--- src/rtl/vm_pkg.sv ---
// Shared constants for the vending machine credit controller:
// FSM state encoding, coin codes and coin values.
package vm_pkg;

    typedef logic [1:0] state_t;

    // FSM state encoding
    localparam state_t IDLE    = 2'd0;
    localparam state_t COLLECT = 2'd1;
    localparam state_t VEND    = 2'd2;
    localparam state_t CHANGE  = 2'd3;

    // Coin codes as presented by the coin acceptor
    localparam logic [1:0] COIN_1   = 2'b00;
    localparam logic [1:0] COIN_2   = 2'b01;
    localparam logic [1:0] COIN_5   = 2'b10;
    localparam logic [1:0] COIN_BAD = 2'b11;

    // Coin values in credit units (1 unit = 5 cents)
    localparam logic [2:0] COIN_1_VAL = 3'd1;
    localparam logic [2:0] COIN_2_VAL = 3'd2;
    localparam logic [2:0] COIN_5_VAL = 3'd5;

    // Value of a coin code; an unrecognised coin is worth nothing.
    function automatic logic [2:0] coin_value(input logic [1:0] code);
        logic [2:0] val;
        case (code)
            COIN_1:  val = COIN_1_VAL;
            COIN_2:  val = COIN_2_VAL;
            COIN_5:  val = COIN_5_VAL;
            default: val = 3'd0;
        endcase
        return val;
    endfunction

endpackage

--- src/rtl/vm_credit_reg.sv ---
// Credit register: W-bit storage with a write enable and an
// asynchronous active-low clear.
module vm_credit_reg #(
    parameter int W = 5
) (
    input  logic         clk,
    input  logic         rst_n,
    input  logic         en,
    input  logic [W-1:0] d,
    output logic [W-1:0] q
);

    // Load d when enabled; clear immediately on reset.
    always_ff @(posedge clk or negedge rst_n) begin
        if (!rst_n) begin
            q <= '0;
        end else if (en) begin
            q <= d;
        end
    end

endmodule

--- src/rtl/vend_credit_ctrl.sv ---
// Vending machine credit controller. Accumulates coin credit, issues a
// vend when the item is paid for, then pays remaining credit back as
// change one unit per cycle. All outputs are registered.
//
// Strobe semantics: coin_valid, select and cancel are single-cycle
// strobes sampled on the rising clock edge; there is no back-pressure.
// Every response (vend, change_pulse, coin_reject) is a one-cycle pulse
// visible in the cycle after the edge that caused it.
module vend_credit_ctrl
    import vm_pkg::*;
#(
    parameter int PRICE    = 15,
    parameter int CREDIT_W = 5
) (
    input  logic                clk,
    input  logic                rst_n,
    input  logic                coin_valid,
    input  logic [1:0]          coin_type,
    input  logic                select,
    input  logic                cancel,
    output logic [CREDIT_W-1:0] credit,
    output logic                vend,
    output logic                change_pulse,
    output logic                coin_reject,
    output logic                busy
);

    localparam int                  SW      = CREDIT_W + 1;
    localparam logic [CREDIT_W-1:0] PRICE_C = CREDIT_W'(PRICE);
    localparam logic [CREDIT_W-1:0] ONE_C   = CREDIT_W'(1);

    state_t              state_q, state_d;
    logic                vend_q, change_pulse_q, coin_reject_q, busy_q;
    logic                reject_d;
    logic                credit_en;
    logic [CREDIT_W-1:0] credit_d;
    logic [CREDIT_W-1:0] credit_q;
    logic [SW-1:0]       coin_sum;
    logic                coin_ok;

    // The credit register is the single point of storage for credit.
    vm_credit_reg #(
        .W (CREDIT_W)
    ) u_credit_reg (
        .clk   (clk),
        .rst_n (rst_n),
        .en    (credit_en),
        .d     (credit_d),
        .q     (credit_q)
    );

    // Next-state, next-credit and coin accept/reject decision.
    always_comb begin
        state_d   = state_q;
        credit_en = 1'b0;
        credit_d  = credit_q;
        reject_d  = 1'b0;

        // One bit wider than the register so overflow is visible in the MSB.
        coin_sum = {1'b0, credit_q} + SW'(coin_value(coin_type));
        coin_ok  = (coin_type != COIN_BAD) && !coin_sum[CREDIT_W];

        case (state_q)
            IDLE, COLLECT: begin
                // cancel > select > coin. Any asserted cancel or select
                // wins the cycle, so a simultaneous coin is handed back.
                if (cancel) begin
                    reject_d = coin_valid;
                    if (state_q == COLLECT) begin
                        state_d = CHANGE;
                    end
                end else if (select) begin
                    reject_d = coin_valid;
                    if (credit_q >= PRICE_C) begin
                        state_d = VEND;
                    end
                end else if (coin_valid) begin
                    if (coin_ok) begin
                        credit_en = 1'b1;
                        credit_d  = coin_sum[CREDIT_W-1:0];
                        state_d   = COLLECT;
                    end else begin
                        reject_d = 1'b1;
                    end
                end
            end
            VEND: begin
                // Entry required credit >= PRICE, so this cannot underflow.
                reject_d  = coin_valid;
                credit_en = 1'b1;
                credit_d  = credit_q - PRICE_C;
                state_d   = (credit_q != PRICE_C) ? CHANGE : IDLE;
            end
            CHANGE: begin
                reject_d = coin_valid;
                if (credit_q != '0) begin
                    credit_en = 1'b1;
                    credit_d  = credit_q - ONE_C;
                    state_d   = (credit_q == ONE_C) ? IDLE : CHANGE;
                end else begin
                    state_d = IDLE;
                end
            end
            default: begin
                state_d = IDLE;
            end
        endcase
    end

    // State and registered output pulses, decoded from the next state so
    // each pulse lines up with the cycle spent in the matching state.
    always_ff @(posedge clk or negedge rst_n) begin
        if (!rst_n) begin
            state_q        <= IDLE;
            vend_q         <= 1'b0;
            change_pulse_q <= 1'b0;
            coin_reject_q  <= 1'b0;
            busy_q         <= 1'b0;
        end else begin
            state_q        <= state_d;
            vend_q         <= (state_d == VEND);
            change_pulse_q <= (state_d == CHANGE);
            coin_reject_q  <= reject_d;
            busy_q         <= (state_d == VEND) || (state_d == CHANGE);
        end
    end

    assign credit       = credit_q;
    assign vend         = vend_q;
    assign change_pulse = change_pulse_q;
    assign coin_reject  = coin_reject_q;
    assign busy         = busy_q;

endmodule

--- config.mk ---
export PLATFORM = asap7
export DESIGN_NAME = vend_credit_ctrl
export DESIGN_NICKNAME = d
export VERILOG_FILES = /design/src/rtl/vm_pkg.sv /design/src/rtl/vm_credit_reg.sv /design/src/rtl/vend_credit_ctrl.sv
export SDC_FILE = /design/constraint.sdc
export NUM_CORES = 1
export LEC_CHECK = 0
export ABC_AREA = 1
export BUFFER_PORTS_ARGS = -buffer_cell BUFx2_ASAP7_75t_R
export CORE_MARGIN = 0.75
export CORE_UTILIZATION = 52
export CORNER = WC
export DETAILED_ROUTE_END_ITERATION = 6
export GPL_TIMING_DRIVEN = 1
export PLACE_DENSITY = 0.78
export SLEW_MARGIN = 20
export SYNTH_ARGS = -nofsm -noshare
export SYNTH_HDL_FRONTEND = slang
export SYNTH_SLANG_ARGS = --single-unit
--- constraint.sdc ---
# times in ps, capacitances in fF
create_clock -name clk -period 375 [get_ports clk]
set_clock_uncertainty 5 [all_clocks]
set_input_delay 75 -clock clk [delete_from_list [all_inputs] [get_ports clk]]
set_output_delay 75 -clock clk [all_outputs]
set_load 10 [all_outputs]
[Yosys cells after proc, flatten, opt, wreduce, memory -nomap -nowiden]
Cells that the tools add are included.
Storage, ports and cells
  register bits after elaboration: 11
  bits of input ports: 7
Cells by class
  reductions and logical operators: 9
  multiplexer cells: 28
  equality and inequality tests: 15
  add/subtract/negate cells: 3
  order comparisons: 1
Operators with widths (number)
  5-bit two-way mux: 5
  2-bit two-way mux: 9
  5-bit one-hot mux with 3 select lines: 1
  2-bit != test, second input constant: 6
  2-bit equality test, second input constant: 5
  1-bit two-way mux: 9
  3-bit one-hot mux with 3 select lines: 1
  5-bit by 3-bit adder with 6-bit output: 1
  2-bit one-hot mux with 3 select lines: 1
  6-bit AND reduction: 1
  5-bit by 1-bit equality test with 1-bit output, second input constant: 1
  5-bit by 4-bit greater-or-equal comparator with 1-bit output, second input constant: 1
  5-bit by 4-bit != test with 1-bit output, second input constant: 1
  5-bit nonzero test: 1
  5-bit by 1-bit subtractor with 5-bit output, second input constant: 1
  5-bit by 4-bit subtractor with 5-bit output, second input constant: 1
  2-bit by 1-bit equality test with 1-bit output, second input constant: 2
  2-bit logical NOT: 2
  2-bit OR reduction: 2
  1-bit one-hot mux with 3 select lines: 1
  1-bit one-hot mux with 2 select lines: 1
  1-bit logical AND: 1
  1-bit logical NOT: 1
  1-bit logical OR: 1

[Longest topological paths before layout]
Gate-level depths: netlist of run 1.
  word-level depth: 12
  gate-level depth with buffers: 10
  gate-level depth less buffers: 9

[By module]
A second synthesis of run 1 with hierarchy kept.
Unflattened totals
  cell total of the unflattened synthesis: 133
  area total of the unflattened synthesis: 16.505 um^2
Modules (own cells, without submodules)
  vend_credit_ctrl: cells an instance 111, seq. area each 1.895 um^2, area an instance 12.772 um^2, instances 1
  vm_credit_reg: cells an instance 22, seq. area each 1.895 um^2, area an instance 3.732 um^2, instances 1

[Least setup slack after synthesis of run 1]
Ideal clock, no wire load.
  path type: register -> register
  start point: reg u_credit_reg.q[1]
  end point: reg u_credit_reg.q[2]
  cell stages (with the launch flop): 9
  slack: -29.9 ps
  data arrival time: 387.6 ps
  clock period less this slack: 404.9 ps
  required time: 357.7 ps
  path through: DFFASRHQNx1 BUFx6f INVx3 OAI21x1 FAx1 AND2x2 OR3x1 NAND2x1 NAND2x2
Between the ends
  longest elaborated chain between the ends: 9
  elaborated cells on any way between the ends: 21
  those cells by class: add/sub: 3; eq/ne: 2; mux: 12; reduce/logical: 4
Ends and longest elaborated chain
  start, declared: line vm_credit_reg.sv:10  | output logic [W-1:0] q
  start signal, assigned: line vm_credit_reg.sv:16  | q <= '0;
  start signal, assigned: line vm_credit_reg.sv:18  | q <= d;
  5-bit by 3-bit adder with 6-bit output: line vend_credit_ctrl.sv:60  | coin_sum = {1'b0, credit_q} + SW'(coin_value(coin_type));
  1-bit logical NOT: line vend_credit_ctrl.sv:61  | coin_ok = (coin_type != COIN_BAD) && !coin_sum[CREDIT_W];
  1-bit logical AND: line vend_credit_ctrl.sv:61
  1-bit two-way mux: line vend_credit_ctrl.sv:78  | if (coin_ok) begin
  1-bit two-way mux: line vend_credit_ctrl.sv:77  | end else if (coin_valid) begin
  1-bit two-way mux: line vend_credit_ctrl.sv:72  | end else if (select) begin
  1-bit two-way mux: line vend_credit_ctrl.sv:67  | if (cancel) begin
  1-bit one-hot mux with 3 select lines: line vend_credit_ctrl.sv:63  | case (state_q)
  6-bit AND reduction (no line)
Parallel ways exist; a longest one is shown, timed or not. The select of a mux whose other input is x is not followed.
A chain may end at the register's enable or synchronous reset.

[Worst setup path after layout of run 1]
  start point: reg u_credit_reg.q[0]
  end point: reg u_credit_reg.q[1]
Same word-level chain as after synthesis.

==> flow_metrics.tcl, run 1 <==
set metrics [dict create \
    arrival_ps 415 \
    worstPathCellList "NOR2x1, OAI21x1, BUFx3, AOI21x1, AOI21x1, OAI21x1, NAND2x1, NAND2x2" \
    ys_seq_elements 10 \
    synth_area_leader_cell "DFFASRHQNx1" \
    num_vias 1212 \
    start_util 0.5460 \
    maxClockFrequency_ghz 2.581 \
    clk_latency_ps 61 \
    cts_buffers 3 \
    fp-row-count 19 \
    routabilityCongestion 0.4913 \
    synth_cell_types 31 \
    slew_viol_final 0 \
    crit_type "flop to flop" \
    path_clk_slew_ps 34 \
    worst_slew_pin_slew_ps 81.43 \
    drcViolationCount 0 \
    fillers 131 \
    synth_area_um2 14.97 \
    cts_buffer_depth 2 \
    synthXorXnorAreaFrac 0.02142 \
    min_period_ps 387.4 \
    cp_slowest_stage_delay_ps 110 \
    outcome "complete, but fails checks" \
    syn2layout_area_growth_pct 39.33 \
    grt.total_usage 0.08893 \
    synth.most_common_cell "NAND2x1" \
    crit_path_start_kind "flop" \
    gr-total-overflow 0 \
    dp_hpwl_um 246.8 \
    routed_wl_um 306 \
    synth-simple-area-share 0.3155 \
    yosysWarnings 1 \
    final_area_um2 20.86 \
    htree_levels 1 \
    design.core.area_um2 27.43 \
    die_area_um2 47.14 \
    grt_pass1_wl_um 530 \
    synth_area_leaders "DFFASRHQNx1, NAND2x1, OAI21x1" \
    slew_headroom 0.7455 \
    initialDrtViolationCount 20 \
    max-cap-violations 0 \
    p_leak_nw 225.4 \
    die_y_um 6.866 \
    cts_tree "done" \
    hp-class "input pin to async pin" \
    layout.nets 186 \
    cts-hold-fix-buffers 0 \
    setup_viol 4 \
    synth_seq_area_share 0.2532 \
    grt_max_degree 11 \
    slowest_stage "DFFASRHQNx1" \
    multi_input_area_um2 9.390 \
    dr.pass1.iters 2 \
    drtAntennaViolNets 0 \
    wl_per_cell_um 1.423 \
    finalHoldViolCount 0 \
    cp-end-kind "flop" \
    rsz0062_at_grt "true" \
    synth_area_per_cell_um2 0.1208 \
    clock-sinks 10 \
    grt_pass1_vias 1210 \
    synth_flop_cell "DFFASRHQNx1" \
    root_buffer "BUFx2" \
    io_buffers 15 \
    fin_ws_ps -12.38 \
    synth_compound_area_frac 0.2561 \
    power_w 0.0003454 \
    synth_common_cells "NAND2x1, INVx1, OAI21x1, DFFASRHQNx1, AOI21x1" \
    place_area_um2 18.90 \
    violations "setup timing" \
    cellPowerDensity_nw_per_um2 16550 \
    synth_comb_area_leader "simple AND/OR/NAND/NOR gates" \
    synth_cells 124 \
    async_reset_ff_frac 1.000 \
    cp.required_ps 403 \
    io_pins 16 \
    regArea_um2 3.791 \
    diodes 0 \
    fin_util 0.7608 \
    worst-path-max-fanout 4 \
    vias_per_cell 5.637 \
    die_w_um 6.866 \
    vdd_drop_max_uv 10100 \
    drive_gt1_frac 0.4463 \
    synth-adder-area-share 0.01363 \
    synth_top_area_share 0.2532 \
    finalCritPeriodShare 1.033 \
]
==> cell families after synthesis <==
logic type                 after synthesis
AOI/OAI and AO/OA                       33
xor gates and xnor gates                 2
adders and majority gates                1
buffers and inverters                   29
DFF                                     10
other                                    1
and+or+nand+nor                         48
==> metrics by stage <==
stage / TNS, ps / worst slack [ps] / instances / hold WS [ps]
finish: -38.71 / -12.38 / 215 / 6.019
global route: -126.2 / -25.92 / 215 / 3.130
CTS: -61.16 / -11.82 / 213 / 6.762
detailed placement: -106.4 / -29.42 / 204 / 79.79
global placement: -61.48 / -17.78 / 204 / 78.87
floorplan: -35.12 / -16.23 / 133 / 41.75
==> layer usage <==
| metal | GRT usage | wire (µm) | vias to the layer above |
|---|---|---|---|
| M1 | - | - | 482 |
| M2 | 0.1735 | 104 | 646 |
| M3 | 0.1947 | 165 | 73 |
| M4 | 0.02763 | 27 | 11 |
| M5 | 0.03482 | 9 | 0 |
| M6 | 0 | 0 | 0 |
| M7 | 0 | 0 | - |
==> area by class of cell <==
| cell class | count | area share |
|---|---|---|
| multi-input cells | 84 | 0.4500 |
| repair buffers | 46 | 0.2089 |
| flip-flops and latches | 10 | 0.1817 |
| inverters | 23 | 0.06639 |
| well taps | 38 | 0.05311 |
| tie cells | 10 | 0.02096 |
| clock buffers | 4 | 0.01887 |
==> timing repair <==
item / in CTS / in global routing
setup buffers: 5 / 2
setup endpoints to repair: 10 / 12
pin swaps: 11 / 5
resized for setup: 15 / 15
==> registers in the layout, summed over array words and instances, names as in the netlist <==
signal and cells:
busy 1, change_pulse 1, coin_reject 1, state_q 1
u_credit_reg.q 5, vend 1
==> final timing paths <==
check / from / end / slack (ps) / depth (start not counted)
max: u_credit_reg.q[0] / u_credit_reg.q[1] / -12 / 8
min: rst_n / vend / 6 / 1
max reg2reg: u_credit_reg.q[0] / u_credit_reg.q[1] / -12 / 8
min reg2reg: u_credit_reg.q[3] / u_credit_reg.q[3] / 135 / 3
max in group asynchronous: rst_n / u_credit_reg.q[4] / 336 / 1
min in group clk: coin_valid / coin_reject / 32 / 3
==> worst max-delay path, delay by kind of cell (launching register included) <==
kind | cells | cell delay [ps]
buffers and inverters | 1 | 34
flip-flops | 1 | 110
AO/OA/AOI/OAI | 4 | 125
AND/OR/NAND/NOR | 3 | 83
==> layout by cell type, fill, tap and decap left out, types with 5 or more instances in the layout <==
master        n
AOI21x1       9
NAND2x1      17
TIEHIx1      10
BUFx6f        7
BUFx2        32
OAI21x1      13
NOR2x1        6
BUFx3         8
AND2x2        7
DFFASRHQNx1  10
INVx1        14
AO21x1        5
==> report_power, final <==
group / leakage [nW] / internal [W] / total, W / switching (W)
clock network: 6.13 / 0.0000133 / 0.0000227 / 0.00000939
logic: 196 / 0.000116 / 0.000272 / 0.000157
registers: 23.4 / 0.0000410 / 0.0000502 / 0.00000917
Power figures use the tool's default switching activity.
==> run 2: changes to the inputs <==
Settings changed: CORE_MARGIN 0.75 to default.
==> run 2 against run 1 <==
  * The flow still finishes with violations (setup timing)
  * Combinational power down 4%
  * Cell count fell by 1.4%
  * Sequential share of layout area grew 0.46 points
  * Core utilization shrank 1.1 points
  * Register-to-register slack improved by 8 ps
  * Global-route usage decreased by 1.5 points
  * Sequential power decreased by 2%
  * First-iteration DRC count unchanged
  * Via count about the same
  * Critical endpoint is now u_credit_reg.q[0]
==> flow_metrics.tcl, run 2 (synthesis gave the netlist of run 1 again) <==
set metrics [dict create \
    grt.total_usage 0.07343 \
    cp.required_ps 406 \
    path_clk_slew_ps 33 \
    wl_per_cell_um 1.396 \
    cp_slowest_stage_delay_ps 112 \
    pwr-share-clk 0.067 \
    cts_buffer_depth 2 \
    crit_buf_inv 1 \
    arrival_ps 411 \
    final_cell_mix "BUFx2, NAND2x1, INVx1, OAI21x1" \
    routed_wl_um 296 \
    regMostFlops "u_credit_reg.q" \
    start_util 0.5516 \
    grtUsagem3 0.1655 \
    fin_util 0.7497 \
    dp_slack_ps -21.02 \
    fin_ws_ps -4.811 \
    worst-r2r-setup-slack_ps -5 \
    diodes 0 \
    grt_util_m2 0.1473 \
    maxClockFrequency_ghz 2.633 \
    slew_viol_final 0 \
    dpl.cell_count 204 \
    crit_type "flop to flop" \
    vias_per_cell 5.722 \
    drive_gt1_frac 0.4425 \
    grt_pass1_vias 1165 \
    largest_reg_flops 5 \
    setup_viol 5 \
    intPower_w 0.0001597 \
    worst_slew_pin_slew_ps 81.51 \
    clock-sinks 10 \
    slowest_stage "DFFASRHQNx1" \
    worst-path-max-fanout 5 \
    die_y_um 7.366 \
    final_common_cell "BUFx2" \
    initialDrtViolationCount 20 \
    design.core.area_um2 27.15 \
    r2r-end "u_credit_reg.q[0]" \
    grt-busiest-layer "M3" \
    p_sw_w 0.0001735 \
    die_area_um2 54.26 \
    gr-total-overflow 0 \
    outcome "complete, but fails checks" \
    min_period_ps 379.8 \
    crit_path_start_kind "flop" \
    die_w_um 7.366 \
    place_area_um2 18.88 \
    dp_hpwl_um 235.4 \
    use_m4 0.01932 \
    syn2layout_area_growth_pct 35.93 \
    io_buffers 15 \
    drtAntennaViolNets 0 \
    root_buffer "BUFx2" \
    max-cap-violations 0 \
    dr.pass1.iters 2 \
    vdd_drop_max_uv 8386 \
    finalCritPeriodShare 1.013 \
    post_layout_nonfiller_instances 212 \
    cp-end-kind "flop" \
    cts_tree "done" \
    final_area_um2 20.35 \
    fp-row-count 19 \
    grt_max_degree 11 \
    worstPathCellList "BUFx3, NAND2x2, NOR2x2, AND2x2, AOI22x1, OAI21x1, XOR2x2" \
    cp_top_family "flip-flops" \
    htree_levels 1 \
    sw_frac_of_total 0.5204 \
    drcViolationCount 0 \
    num_vias 1213 \
    grt_pass1_wl_um 500 \
    hp-class "input pin to async pin" \
    cts_buffers 3 \
    io_pins 16 \
    rsz0062_at_grt "true" \
    rr_worst_depth 7 \
    startpoint "u_credit_reg.q[0]" \
    finalHoldViolCount 0 \
    routabilityCongestion 0.4884 \
    layout.nets 183 \
    r2r-start "u_credit_reg.q[0]" \
    seqPwrFrac 0.148 \
    p_leak_nw 214.0 \
    power_w 0.0003334 \
    slew_headroom 0.7453 \
    clk_latency_ps 59 \
    combPwrFrac 0.785 \
    cellPowerDensity_nw_per_um2 16380 \
    violations "setup timing" \
]
==> run 2: power groups by stage <==
stage	Clock, W	Combinational, W	Sequential (W)
after floorplan	0	0.000195	0.0000489
after global placement	0	0.000233	0.0000505
after detailed placement	0	0.000236	0.0000506
after CTS	0.0000226	0.000245	0.0000494
after global routing	0.0000231	0.000271	0.0000500
final	0.0000224	0.000262	0.0000493
==> run 2: what timing repair did <==
| action | CTS | global route |
|---|---|---|
| gates resized for setup | 11 | 13 |
| endpoints found under the setup margin | 10 | 12 |
| setup buffers | 2 | 2 |
| gates cloned | 0 | 0 |
| pin swaps | 7 | 7 |
| hold buffers | 0 | 0 |
==> run 2: how the worst max path moves through the flow <==
stage | to | cells after the start
floorplan | u_credit_reg.q[2] | 7
global placement | u_credit_reg.q[1] | 10
detailed placement | u_credit_reg.q[1] | 10
CTS | change_pulse | 8
global route | u_credit_reg.q[0] | 8
finish | u_credit_reg.q[0] | 7
==> run 2: worst register-to-register path: cells and delay by family (launching register included) <==
kind | cells | stage delay [ps]
DFF | 1 | 112
and+or+nand+nor | 3 | 91
xor gates and xnor gates | 1 | 51
buffers and inverters | 1 | 50
AOI/OAI and AO/OA | 2 | 48
==> run 2: per-layer routing <==
layer / part of all wire / vias up / routed length, µm
M7: 0 / - / 0
M6: 0 / 0 / 0
M5: 0.027 / 0 / 8
M4: 0.095 / 10 / 28
M3: 0.54 / 68 / 160
M2: 0.33 / 659 / 98
M1: - / 476 / -
==> run 2: layout make-up <==
| type | count | area (µm²) |
|---|---|---|
| multi-input combinational | 84 | 9.390 |
| fill | 141 | 6.794 |
| timing repair buffer | 43 | 3.849 |
| sequential | 10 | 3.791 |
| inverter | 23 | 1.385 |
| tap | 38 | 1.108 |
| tie | 10 | 0.4374 |
| clock buffer | 4 | 0.3937 |
==> run 2: through the flow <==
stage | hold WS, ps | setup TNS [ps]
finish | 7.545 | -12.64
CTS | 7.785 | -36.88
floorplan | 41.75 | -35.12
global route | 5.768 | -115.6
global placement | 78.17 | -58.64
detailed placement | 79.35 | -97.26
==> run 3: changes to the inputs <==
Settings changed: MAX_ROUTING_LAYER from default to M5, PLACE_DENSITY 0.78 to 0.77, SYNTH_HIERARCHICAL from default to 1, SYNTH_MINIMUM_KEEP_SIZE from default to 0.
==> run 3 against run 2 <==
  * The flow still finishes with violations (setup timing)
  * Setup slack got worse by 66 ps
  * Synthesized area grew 10%
  * Critical path depth grew 5
  * Flip-flop and latch count unchanged
  * Sequential share of layout area down 1.6 points
  * Clock power decreased by 39%
  * Register-to-register slack got worse by 66 ps
  * Via count up 0.49%
  * Global-route usage increased by 1.7 points
  * Die area rose by 7.4%
  * Critical endpoint is now u_credit_reg/q[0]
  * Largest cell class unchanged
==> flow_metrics.tcl, run 3 <==
set metrics [dict create \
    wl_per_cell_um 1.302 \
    synth_area_leader_cell "DFFASRHQNx1" \
    cp-end-kind "flop" \
    num_vias 1219 \
    drtAntennaViolNets 0 \
    synth.most_common_cell "INVx1" \
    layout.nets 202 \
    crit_path_start_kind "flop" \
    violations "setup timing" \
    synth_cells 133 \
    power_w 0.0003412 \
    start_util 0.5495 \
    initialDrtViolationCount 20 \
    cts_buffers 3 \
    dpl.cell_count 222 \
    fin_util 0.7427 \
    vdd_drop_max_uv 9264 \
    arrival_ps 470 \
    yosysWarnings 33 \
    synth_area_per_cell_um2 0.1241 \
    finalCritPeriodShare 1.190 \
    grt.total_usage 0.09062 \
    dr.pass1.iters 2 \
    cts_buffer_depth 2 \
    cp.required_ps 399 \
    maxClockFrequency_ghz 2.241 \
    io_pins 16 \
    vias_per_cell 5.254 \
    p_leak_nw 246.3 \
    final_common_cell "BUFx2" \
    setup_viol 9 \
    synth_area_um2 16.51 \
    die_y_um 7.633 \
    synth_common_cells "INVx1, NOR2x1, OAI21x1, NAND2x1" \
    routabilityCongestion 0.5378 \
    grt_pass1_vias 1272 \
    largest_reg_flops 5 \
    reg_top3 "u_credit_reg/q (5), state_q (2)" \
    final_cell_mix "BUFx2, NOR2x1, OAI21x1, INVx1, NAND2x1" \
    synth_flop_cell "DFFASRHQNx1" \
    root_buffer "BUFx2" \
    syn2layout_area_growth_pct 35.16 \
    gr-total-overflow 0 \
    regMostFlops "u_credit_reg/q" \
    tns_ps -402.0 \
    finalHoldViolCount 0 \
    io_buffers 15 \
    ys_seq_elements 10 \
    hp-class "input pin to async pin" \
    max-cap-violations 0 \
    slew_viol_final 0 \
    dp_hpwl_um 250.7 \
    fillers 151 \
    die_w_um 7.633 \
    diodes 0 \
    drcViolationCount 0 \
    outcome "complete, but fails checks" \
    grt_pass1_wl_um 532 \
    clock-sinks 10 \
    design.core.area_um2 30.03 \
    synth_cell_types 24 \
    worst-path-max-fanout 3 \
    worst_slew_pin_slew_ps 97.31 \
    rsz0062_at_grt "true" \
    async_reset_ff_frac 1.000 \
    clk_latency_ps 57 \
    path_clk_slew_ps 27 \
    synth_area_leaders "DFFASRHQNx1, OAI21x1, NOR2x1" \
    fin_ws_ps -71.16 \
    cellPowerDensity_nw_per_um2 15300 \
    grt_max_degree 11 \
    hold_ws_ps 11.18 \
    fp-row-count 20 \
    die_area_um2 58.26 \
    routed_wl_um 302 \
    crit_type "flop to flop" \
    slew_headroom 0.6959 \
    htree_levels 1 \
    synth_seq_area_share 0.2297 \
    synth_top_area_share 0.2297 \
    cts-hold-fix-buffers 0 \
    min_period_ps 446.2 \
    cts_tree "done" \
    post_layout_nonfiller_instances 232 \
    drive_gt1_frac 0.4896 \
]
run 3: final timing paths:
check                             startpoint                 to  slack, ps  cells past startpoint
setup / recovery           u_credit_reg/q[0]  u_credit_reg/q[0]        -71                     12
hold / removal                         rst_n               vend         11                      1
setup reg to reg           u_credit_reg/q[0]  u_credit_reg/q[0]        -71                     12
hold reg to reg            u_credit_reg/q[2]  u_credit_reg/q[2]        106                      2
max in group asynchronous              rst_n  u_credit_reg/q[3]        333                      1
min in group clk                  coin_valid        coin_reject         40                      2
run 3: final cells by class:
class / instances / area, µm² / share of cell area
flip-flops and latches: 10 / 3.791 / 0.1699
clock buffers: 3 / 0.2187 / 0.009804
multi-input cells: 93 / 10.67 / 0.4784
tie cells: 10 / 0.4374 / 0.01961
repair buffers: 54 / 4.899 / 0.2196
well taps: 40 / 1.166 / 0.05229
inverters: 22 / 1.123 / 0.05033
run 3: metal layers:
metal	vias up	wire [µm]	track usage
M7	-	0	-
M4	9	19	0.02191
M1	516	-	-
M5	0	8	0.01443
M3	47	167	0.1575
M2	647	107	0.1412
M6	0	0	-
run 3: report_power, final:
part	switching, W	internal [W]	total, W
logic	0.000165	0.000115	0.000281
clock network	0.00000736	0.00000638	0.0000137
registers	0.00000851	0.0000382	0.0000467
run 3: cells by family (layout without fill, tap and decap cells):
logic type / count (synthesis) / after routing / synth area share
AO/OA/AOI/OAI: 31 / 32 / 0.2147
XOR/XNOR: 2 / 2 / 0.01943
adder cells (fa/ha/maj): 1 / 1 / 0.01237
buffers and inverters: 29 / 79 / 0.1352
flip-flops: 10 / 10 / 0.2297
other: 2 / 10 / 0.005300
AND/OR/NAND/NOR: 58 / 58 / 0.3834
run 3: timing repair:
item                       in CTS  in global routing
cloned                          1                  0
setup buffers                   2                  5
resized for setup              28                  7
hold endpoints to repair        0                  0
pin swaps                       8                  7
setup endpoints to repair      14                 15
run 3: critical path, stage by stage (launching register included):
cell and delay, ps:
DFFASRHQNx1 105, INVx3 22, NOR2x2 18, AOI211x1 34, FAx1 47, BUFx3 45
NOR2x2 23, NAND2x1 20, AOI21x1 28, NAND2x1 22, OAI21x1 20, NAND2x2 18
OAI21x1 13
run 3: per-stage QoR:
step / setup WS (ps) / cell area [µm²]
2_1_floorplan: -165.5 / 17.01
3_3_place_gp: -79.39 / 20.54
3_5_place_dp: -86.85 / 20.54
4_1_cts: -80.63 / 21.84
5_1_grt: -91.69 / 22.31
6_report: -71.16 / 22.31
